$ cat src/rtl/imm_extend_unit.sv
// Immediate extension unit: zero/sign/load-upper extension and a two-beat concatenation
// mode, with a single registered output stage under valid/ready flow control.
module imm_extend_unit #(
  parameter int unsigned IN_W  = 8,
  parameter int unsigned OUT_W = 16
) (
  input  logic             clk,
  input  logic             rst_n,
  input  logic             in_valid,
  output logic             in_ready,
  input  logic [IN_W-1:0]  in,
  input  logic [1:0]       mode,
  output logic [OUT_W-1:0] extended,
  output logic             out_valid,
  input  logic             out_ready,
  output logic             pending,
  output logic             abort
);

  if (OUT_W < 2 * IN_W) begin : gen_width_check
    $error("imm_extend_unit: OUT_W must be at least 2*IN_W");
  end

  localparam logic [1:0] ModeZero   = 2'b00;
  localparam logic [1:0] ModeSign   = 2'b01;
  localparam logic [1:0] ModeUpper  = 2'b10;
  localparam logic [1:0] ModeConcat = 2'b11;

  typedef enum logic [0:0] {StIdle, StHaveHi} state_e;

  state_e           state_q, state_d;
  logic [IN_W-1:0]  hi_q, hi_d;
  logic [OUT_W-1:0] ext_q, ext_d;
  logic             out_valid_q, out_valid_d;
  logic             abort_q, abort_d;
  logic             accept;
  logic             load;
  logic [OUT_W-1:0] result;

  // Single output register: a draining result frees the slot in the same cycle.
  assign in_ready = !out_valid_q || out_ready;
  assign accept   = in_valid && in_ready;

  always_comb begin
    result = '0;
    unique case (mode)
      ModeZero:   result = OUT_W'(in);
      ModeSign:   result = OUT_W'($signed(in));
      ModeUpper:  result = OUT_W'(in) << (OUT_W - IN_W);
      ModeConcat: result = (OUT_W'(hi_q) << IN_W) | OUT_W'(in);
      default:    result = '0;
    endcase
  end

  always_comb begin
    state_d = state_q;
    hi_d    = hi_q;
    load    = 1'b0;
    abort_d = 1'b0;
    if (accept) begin
      unique case (state_q)
        StIdle: begin
          if (mode == ModeConcat) begin
            hi_d    = in;
            state_d = StHaveHi;
          end else begin
            load = 1'b1;
          end
        end
        StHaveHi: begin
          // Any mode other than concat drops the held high beat and is processed on its own.
          load    = 1'b1;
          state_d = StIdle;
          hi_d    = '0;
          abort_d = (mode != ModeConcat);
        end
        default: state_d = StIdle;
      endcase
    end
  end

  always_comb begin
    ext_d       = ext_q;
    out_valid_d = out_valid_q;
    if (load) begin
      ext_d       = result;
      out_valid_d = 1'b1;
    end else if (out_ready) begin
      out_valid_d = 1'b0;
    end
  end

  always_ff @(posedge clk or negedge rst_n) begin
    if (!rst_n) begin
      state_q     <= StIdle;
      hi_q        <= '0;
      ext_q       <= '0;
      out_valid_q <= 1'b0;
      abort_q     <= 1'b0;
    end else begin
      state_q     <= state_d;
      hi_q        <= hi_d;
      ext_q       <= ext_d;
      out_valid_q <= out_valid_d;
      abort_q     <= abort_d;
    end
  end

  assign extended  = ext_q;
  assign out_valid = out_valid_q;
  assign pending   = (state_q == StHaveHi);
  assign abort     = abort_q;

endmodule

$ cat config.mk
export PLATFORM = asap7
export DESIGN_NAME = imm_extend_unit
export DESIGN_NICKNAME = d
export VERILOG_FILES = /design/src/rtl/imm_extend_unit.sv
export SDC_FILE = /design/constraint.sdc
export NUM_CORES = 1
export LEC_CHECK = 0
export ABC_CLOCK_PERIOD_IN_PS = 480
export BUFFER_PORTS_ARGS = -buffer_cell BUFx2_ASAP7_75t_R
export CORE_ASPECT_RATIO = 2
export CORE_UTILIZATION = 32
export CORNER = WC
export CTS_CLUSTER_SIZE = 16
export DETAILED_ROUTE_END_ITERATION = 12
export PLACE_DENSITY = 0.52
export REMOVE_ABC_BUFFERS = 1
export SYNTH_ARGS = -nofsm -noshare
export SYNTH_HDL_FRONTEND = slang
export SYNTH_SLANG_ARGS = --single-unit
$ cat constraint.sdc
# times in ps, capacitances in fF
create_clock -name clk -period 480 [get_ports clk]
set_clock_uncertainty 10 [all_clocks]
set_input_delay 144 -clock clk [delete_from_list [all_inputs] [get_ports clk]]
set_output_delay 144 -clock clk [all_outputs]
set_load 10 [all_outputs]
* After elaboration in Yosys (flattened, before gate mapping)
Index checks and enable logic that the tools add are counted.
** Operators by class
- Reductions and logical operators :: 6
- Equality and inequality tests :: 5
- Muxes and demuxes :: 12
- Bitwise operators :: 2
** Operators by type and width (number)
- $pmux W16 S4 :: 1
- $or A16 B8 Y16 :: 1
- $pmux W8 S2 :: 1
- $mux W8 :: 1
- $mux W1 :: 7
- $eq A2 B2 Y1 const B :: 2
- $ne A2 B2 Y1 const B :: 2
- $pmux W1 S2 :: 2
- $eq A2 B1 Y1 const B :: 1
- $logic_not A2 Y1 :: 1
- $reduce_and A2 Y1 :: 1
- $reduce_bool A2 Y1 :: 1
- $logic_and A1 B1 Y1 :: 1
- $logic_not A1 Y1 :: 1
- $logic_or A1 B1 Y1 :: 1
- $not A1 Y1 :: 1
** Storage, ports and cells
- Register bits after elaboration :: 27
- Output and inout port bits :: 20

* Depth between registers and ports, before layout
Gate-level depths: netlist of the first run.
- Depth after elaboration :: 5
- Gate-level depth with buffers :: 8
- Depth with buffers taken out :: 4

* Worst setup path before layout of the first run
No wires, ideal clock.
- Kind :: input-to-reg
- From :: input mode[1]
- To :: register ext_q[12], in the netlist extended[12]
- Stages :: 8
- Slack :: 63.4 ps
- Library setup time :: 34.0 ps
- Arrival time :: 372.6 ps
- Buffers on the path :: 4
- Cells stage by stage :: BUFx6f AND3x1 BUFx6f OR2x2 BUFx6f BUFx12f NAND2x1 OA21x2
** Between the ends
- Word-level cells in the longest chain between the ends :: 4
** RTL lines
- start, declared :: RTL line 12 : input logic [1:0] mode,
- $eq A2 B2 Y1 :: RTL line 46, 63
- $mux W1 :: RTL line 63 : if (mode == ModeConcat) begin
- $pmux W1 S2 :: RTL line 61 : unique case (state_q)
- $mux W1 :: RTL line 60 : if (accept) begin
- end signal, assigned :: RTL line 103 : ext_q <= ext_d;
- end, declared :: RTL line 33 : logic [OUT_W-1:0] ext_q, ext_d;
Parallel ways exist; a longest one is shown, timed or not.
A chain may end at the register's enable or synchronous reset.

* Worst setup path after layout of the first run
- From :: register out_valid_q, in the netlist out_valid
- To :: output in_ready
** Between the ends
- Word-level cells in the longest chain between the ends :: 2
** RTL lines
- start, declared :: RTL line 34 : logic out_valid_q, out_valid_d;
- start signal, assigned :: RTL line 104 : out_valid_q <= out_valid_d;
- $logic_not A1 Y1 :: RTL line 41 : assign in_ready = !out_valid_q || out_ready;
- $logic_or A1 B1 Y1 :: RTL line 41
- end, declared :: RTL line 10 : output logic in_ready,
No other way between the ends.

==> out/results.ini, run 1 <==
[setup_path]
crit_chain = OR2x2, BUFx2
cpMaxStageDelayCell = DFFASRHQNx1
critPathMaxStageDelay_ps = 111
cp-start-kind = flip-flop
required_ps = 326
crit_type = reg -> out
path_max_fanout = 3
cp.arrival_ps = 295
endpoint_kind = primary output

[cells_and_area]
fin_area_um2 = 26.5
fill_cells = 389
fin_cells = 285
antenna_cells = 0
final_core_utilization = 0.409
layout.nets = 216
drive_gt1_frac = 0.358
seq_area_um2 = 10.2
syn_to_final_growth_pct = 24.1
multi_input_area_um2 = 7.98

[logic_synthesis]
synth_seq_cells = 27
ys_async_sr_fraction = 1.00
synth_area_leader_cell = DFFASRHQNx1
ys_seq_area_frac = 0.479
synth.most_common_cell = INVx1
synth.distinct_cells = 20
netlist_instances = 150
synth_flop_cell = DFFASRHQNx1
synth_area_leaders = DFFASRHQNx1 (48%), OA31x2 (7.2%), AO21x1 (6.1%)
syn_avg_cell_area_um2 = 0.142
netlist_top_cells_count = INVx1 (30), DFFASRHQNx1 (27), AO21x1 (15), BUFx2 (12)
yosys_warnings = 1
synth_area_um2 = 21.4
yosysTopAreaCellShare = 0.479

[sta]
maxSlewViolCount = 0
fin_crit_ps = 449
worstMarginPinSlew_ps = 189
finalHoldViolations = 0
setup-violations-final = 0
slew_headroom = 0.409
rsz0062_at_grt = false
max_clock_freq_mhz = 2230
period_share = 0.935
layout_setup_ws_ps = 31.1
final.setup.tns_ps = 0

[routing]
vias = 1453
drc_errors = 0
dr.pass1.iters = 2
drt-total-wl_um = 415
drt_iter0_drc = 10
ant_nets = 0
wl_per_cell_um = 1.46
vias_per_cell = 5.10

[pwr]
power_density_nw_per_um2 = 5670
peakVddDrop_mv = 3.03
leakagePower_nw = 213

[cts]
clock_path_buffers = 2
cts_repair_resize_count = 0
holdBufCountCts = 0
root_buffer = BUFx4
clkTransAtPathRegs_ps = 41
cts_sinks = 27
clock_latency_ps = 79
cts_inserted_buffers = 3
h-tree-depth = 1
cts_tree = done
cts_setup_buffers = 0

[floorplan]
dieHeight_um = 13.6
fp.coreArea_um2 = 64.9
start_util = 0.329
fp.dieArea_um2 = 105
io_pins = 34
dieWidth_um = 7.78
rows = 42

[placement]
gp_congestion = 0.496
dp_hpwl_um = 334
io_buffers = 33
post_dp_cell_area_um2 = 26.1
dp.cells = 281
place_ws_ps = 58.7

[global_route]
grt_max_degree = 28
grtUsageTotal = 0.0510
grt_pass1_wl_um = 657
gr-total-overflow = 0
grt_pass1_vias = 1401

[run]
max_cap_violations = 0

[hold_path]
min_path_type = in -> async

[run_status]
status = finished, final reports clean

[per-stage QoR]
step / total power [mW] / hold slack (ps)
floorplan: 0.110 / 87.2
global placement: 0.126 / 88.9
detailed placement: 0.127 / 89.7
CTS: 0.152 / 81.3
global route: 0.156 / 84.0
finish: 0.150 / 79.5
[where the power goes]
part	internal (mW)	total [mW]	switching, mW	leakage (nW)
clock network	0.0105	0.0256	0.0151	5.89
logic	0.0218	0.0679	0.0460	146
registers	0.0527	0.0568	0.00398	61.1
[worst paths after layout]
path	from	end	slack, ps	cells past startpoint
setup reg to reg	pending	extended[14]	128	5
setup / recovery	out_valid	in_ready	31	2
min in group clk	in[5]	hi_q[5]	88	2
max in group asynchronous	rst_n	extended[14]	334	1
hold / removal	rst_n	out_valid	80	1
hold reg to reg	hi_q[4]	hi_q[4]	89	2
[worst max-delay path: cells and delay by family, from the launching register on]
kind / cells / cell delay (ps)
flops: 1 / 111
buf+inv: 1 / 55
simple gates: 1 / 48
[cell type report]
cell class | instances | share of cell area
Multi-Input combinational cell | 74 | 0.301
Clock buffer | 4 | 0.0143
Inverter | 30 | 0.0495
Timing Repair Buffer | 39 | 0.113
Sequential cell | 27 | 0.386
Tap cell | 84 | 0.0924
Tie cell | 27 | 0.0445
[logic make-up (layout without fill, tap and decap cells)]
group | after synthesis | after routing | share of synthesized area
buf+inv | 48 | 73 | 0.146
flops | 27 | 27 | 0.479
simple gates | 30 | 30 | 0.123
compound gates | 43 | 43 | 0.243
other cells | 1 | 27 | 0.00205
xor+xnor | 1 | 1 | 0.00750
[flip-flops by register name (all words and copies together) (netlist names)]
signal and cells:
extended 16, out_valid 1, pending 1, abort 1
hi_q 8
[metal layers]
layer | wire length, um | vias to the layer above | track usage
M7 | 0 | - | 0
M5 | 30 | 0 | 0.0314
M2 | 131 | 812 | 0.0872
M6 | 0 | 0 | 0
M1 | - | 553 | -
M3 | 231 | 61 | 0.115
M4 | 22 | 27 | 0.0133
[cells in the final DEF, fill, tap and decap left out, drive strengths merged, types with 2 or more instances in the layout]
cell type  Yosys  layout
AND3           9       9
OA31           7       7
NAND2          9       9
AO32           8       8
INV           30      30
AND2           9       9
DFFASRHQN     27      27
OA21           9       9
BUF           18      43
TIEHI          1      27
OAI21          2       2
AO21          15      15
OR2            2       2
No activity file was read; power rests on OpenSTA's default activity.
==> run 2, diff against run 1 <==
ABC_CLOCK_PERIOD_IN_PS = 420   (was 480)
clock period = 420 ps   (was 480 ps; I/O delays follow)
==> run 2 against run 1 <==
  * Core utilization is 0.49 points higher
  * Critical path depth is the same
  * First-iteration DRC count up 120%
  * Sequential power up 14%
  * Non-clock buffer count is 3 higher
  * Register-to-register slack worse by 69 ps
  * Count of clock-buffer cells in the layout stayed put
==> out/results.ini, run 2 (synthesis gave the netlist of run 1 again) <==
[run_status]
status = finished, final reports clean

[floorplan]
fp.coreArea_um2 = 64.9
dieHeight_um = 13.6
fp.dieArea_um2 = 105
rows = 42
io_pins = 34
start_util = 0.329
dieWidth_um = 7.78

[sta]
setup-violations-final = 0
period_share = 0.979
final.setup.tns_ps = 0
whs_ps = 59.5
fin_crit_ps = 411
slew_headroom = 0.439
rsz0062_at_grt = false
finalHoldViolations = 0
maxSlewViolCount = 0
max_clock_freq_mhz = 2430
worstMarginPinSlew_ps = 180

[pwr]
netSwitchingPower_mw = 0.0747
power_density_nw_per_um2 = 6450
peakVddDrop_mv = 3.10
leakagePower_nw = 218
pwr-share-seq = 0.376
internal-power_mw = 0.0981
pwr-share-clk = 0.169
power_frac_comb = 0.455
switching_share = 0.432

[setup_path]
crit_type = reg -> out
worstReg2RegStart = out_valid
r2r_slack_ps = 59
r2r_cells = 5
critPathLaunch = out_valid
cp.arrival_ps = 275
required_ps = 284
endpoint_kind = primary output
crit_end = in_ready
cp-start-kind = flip-flop
path_max_fanout = 3
r2r-end = extended[14]

[hold_path]
min_path_type = in -> async

[placement]
io_buffers = 33
dp.cells = 283
gp_congestion = 0.519
dp_hpwl_um = 324

[routing]
drt_iter0_drc = 22
dr_wl_m3_um = 223
vias_per_cell = 4.93
drc_errors = 0
wl_m2_um = 127
drt-total-wl_um = 398
wl_m4_um = 22
wl_per_cell_um = 1.38
vias = 1421
dr.pass1.iters = 2
ant_nets = 0

[run]
max_cap_violations = 0

[cells_and_area]
fin_cells = 288
antenna_cells = 0
drive_gt1_frac = 0.373
syn_to_final_growth_pct = 25.6
largest_register_ff_count = 16
fill_cells = 379
layout_commonest_cell = BUFx2
final_core_utilization = 0.414
layout.nets = 219
layout_common_cells = BUFx2 (39), INVx1 (29), DFFASRHQNx1 (27), TIEHIx1 (27), AO21x1 (15)

[global_route]
grtUsageTotal = 0.0503
grt_max_degree = 28
grt_pass1_vias = 1419
grt_pass1_wl_um = 646
gr-total-overflow = 0

[cts]
cts_inserted_buffers = 3
cts_sinks = 27
root_buffer = BUFx4
clock_path_buffers = 2
h-tree-depth = 1
cts_tree = done
clkTransAtPathRegs_ps = 41
clock_latency_ps = 79

run 2: cell count changes in the layout (fill, tap and decap cells not counted):
cell / before / now
BUFx2: 38 / 39
BUFx4f: 0 / 2
INVx1: 30 / 29
INVx2: 0 / 1
run 2: per-layer routing:
layer	vias to the layer above	part of all wire	global-route usage
M1	559	-	-
M2	782	0.32	0.0819
M3	55	0.56	0.117
M4	25	0.055	0.0141
M5	0	0.060	0.0302
M6	0	0	0
M7	-	0	0
run 2: worst max-delay path: stages (launching register included):
cell	delay, ps
DFFASRHQNx1	106
OR2x2	48
BUFx4f	42
run 2: repair_timing:
item                                    4_1_cts  5_1_grt
gates resized for setup                       3        2
hold buffers                                  0        0
setup buffers                                 1        0
endpoints found under the setup margin        2        2
run 2: power by group through the flow:
| stage | Clock (mW) | Combinational (mW) | Sequential (mW) |
|---|---|---|---|
| 5_1_grt | 0.0319 | 0.0820 | 0.0657 |
| 6_report | 0.0293 | 0.0787 | 0.0650 |
| 2_1_floorplan | 0 | 0.0601 | 0.0657 |
| 4_1_cts | 0.0301 | 0.0792 | 0.0651 |
| 3_3_place_gp | 0 | 0.0782 | 0.0665 |
| 3_5_place_dp | 0 | 0.0782 | 0.0666 |
run 2: area by class of cell:
class | instances | area [um^2] | share of cell area
clock buffer | 4 | 0.379 | 0.0141
tie | 27 | 1.18 | 0.0440
sequential | 27 | 10.2 | 0.381
multi-input combinational | 74 | 7.98 | 0.297
tap | 84 | 2.45 | 0.0913
inverter | 30 | 1.33 | 0.0494
timing repair buffer | 42 | 3.30 | 0.123
run 2: stage by stage:
| step | setup WS [ps] | power, mW | instance area (um^2) |
|---|---|---|---|
| 5_1_grt | 0.624 | 0.180 | 26.8 |
| 4_1_cts | 1.32 | 0.174 | 26.8 |
| 2_1_floorplan | 4.20 | 0.126 | 20.7 |
| 3_5_place_dp | 14.5 | 0.145 | 26.3 |
| 3_3_place_gp | 18.3 | 0.145 | 26.3 |
| 6_report | 8.77 | 0.173 | 26.8 |
run 2: worst min path at each step:
stage,cells after the start,end,start
after floorplan,2,hi_q[0],hi_q[0]
after global placement,2,hi_q[1],hi_q[1]
after detailed placement,2,hi_q[6],hi_q[6]
after CTS,1,out_valid,rst_n
after global routing,1,out_valid,rst_n
final,1,out_valid,rst_n
==> run 3, diff against run 2 <==
BUFFER_PORTS_ARGS = not set   (was -buffer_cell BUFx2_ASAP7_75t_R)
DONT_BUFFER_PORTS = 1   (was not set)
GPL_TIMING_DRIVEN = 0   (was not set)
PLACE_DENSITY = 0.47   (was 0.52)
==> run 3 against run 2 <==
  * Cell count decreased by 14%
  * Power shrank 8.0%
  * First-iteration DRC count down 18%
  * Critical path type unchanged
  * Critical endpoint unchanged
  * Highest routed layer unchanged
==> out/results.ini, run 3 (synthesis gave the netlist of run 1 again) <==
[cells_and_area]
antenna_cells = 0
fin_area_um2 = 23.7
fill_cells = 334
layout.nets = 178
largest_register_ff_count = 16
layout_commonest_cell = INVx1
drive_gt1_frac = 0.221
layout_common_cells = INVx1 (28), DFFASRHQNx1 (27), TIEHIx1 (27), AO21x1 (15)
final_core_utilization = 0.365
syn_to_final_growth_pct = 10.7

[cts]
clkTransAtPathRegs_ps = 42
cts_inserted_buffers = 3
root_buffer = BUFx4
cts_setup_buffers = 0
clock_latency_ps = 79
cts_tree = done
h-tree-depth = 1
clock_path_buffers = 2
cts_sinks = 27

[floorplan]
dieWidth_um = 7.78
start_util = 0.329
fp.coreArea_um2 = 64.9
rows = 42
fp.dieArea_um2 = 105
io_pins = 34
dieHeight_um = 13.6

[placement]
gp_congestion = 0.498
place_ws_ps = -43.0
io_buffers = 0
post_dp_cell_area_um2 = 23.2
dp_hpwl_um = 299

[pwr]
pwr-share-clk = 0.186
power_frac_comb = 0.407
netSwitchingPower_mw = 0.0705
leakagePower_nw = 170
power_density_nw_per_um2 = 6730
pwr-share-seq = 0.407
power_mw = 0.159
peakVddDrop_mv = 2.96
internal-power_mw = 0.0885
switching_share = 0.443

[setup_path]
cp_top_family = flip-flops
cpMaxStageDelayCell = DFFASRHQNx1
required_ps = 284
crit_type = reg -> out
crit_chain = OR2x2
cp.arrival_ps = 273
path_max_fanout = 3
endpoint_kind = primary output
cp-start-kind = flip-flop
path_buf_inv = 0
critPathMaxStageDelay_ps = 117

[routing]
dr.pass1.iters = 2
ant_nets = 0
vias_per_cell = 5.12
wl_per_cell_um = 1.62
drt-total-wl_um = 400
vias = 1264
drt_iter0_drc = 18
drc_errors = 0

[sta]
max_clock_freq_mhz = 2450
whs_ps = 38.8
slew_headroom = 0.423
finalHoldViolations = 0
rsz0062_at_grt = false
maxSlewViolCount = 0
layout_setup_ws_ps = 11.0
worstMarginPinSlew_ps = 185
fin_crit_ps = 409
setup-violations-final = 0
period_share = 0.974

[global_route]
grt_max_degree = 28
grt_pass1_vias = 1259
grt_pass1_wl_um = 652
gr-total-overflow = 0
grtUsageTotal = 0.0508

[hold_path]
min_path_type = in -> reg

[run_status]
status = finished, final reports clean

[run]
max_cap_violations = 0

-- run 3: metal layers --
layer	track usage	wire [um]
M4	0.0186	33
M3	0.110	212
M7	0	0
M2	0.0910	127
M5	0.0274	27
M6	0	0
-- run 3: power by group through the flow --
stage,sequential [mW],clock (mW),combinational (mW)
floorplan,0.0657,0,0.0601
global placement,0.0662,0,0.0636
detailed placement,0.0662,0,0.0640
CTS,0.0648,0.0304,0.0655
global route,0.0655,0.0318,0.0677
finish,0.0648,0.0296,0.0648
-- run 3: layout make-up --
class	instances	area (um^2)	area share
timing repair buffer	1	0.0729	0.00308
inverter	30	1.34	0.0567
sequential	27	10.2	0.433
tap	84	2.45	0.104
clock buffer	4	0.379	0.0160
tie	27	1.18	0.0499
multi-input combinational	74	8.00	0.338
-- run 3: path summary, 6_finish.rpt --
path                            from           end  slack (ps)  cells past startpoint
min in group asynchronous      rst_n   extended[6]          61                      1
max in group asynchronous      rst_n   extended[1]         295                      1
setup / recovery           out_valid      in_ready          11                      1
hold / removal                 in[7]       hi_q[7]          39                      1
setup reg to reg             pending  extended[15]          21                      4
hold reg to reg              hi_q[5]       hi_q[5]          89                      2
-- run 3: through the flow --
stage	instances	setup TNS, ps
finish	247	0
global route	247	0
CTS	247	0
detailed placement	242	-136
global placement	242	-103
floorplan	158	0
-- run 3: worst reg2reg max path, delay by kind of cell, from the launching register on --
family | cells | stage delay [ps]
and+or+nand+nor | 2 | 181
DFF | 1 | 100
AOI/OAI and AO/OA | 2 | 83
-- run 3: repair_timing --
item	in CTS	in global routing
gates resized for setup	1	2
hold endpoints to repair	27	0
endpoints found under the setup margin	1	2
hold buffers	1	0
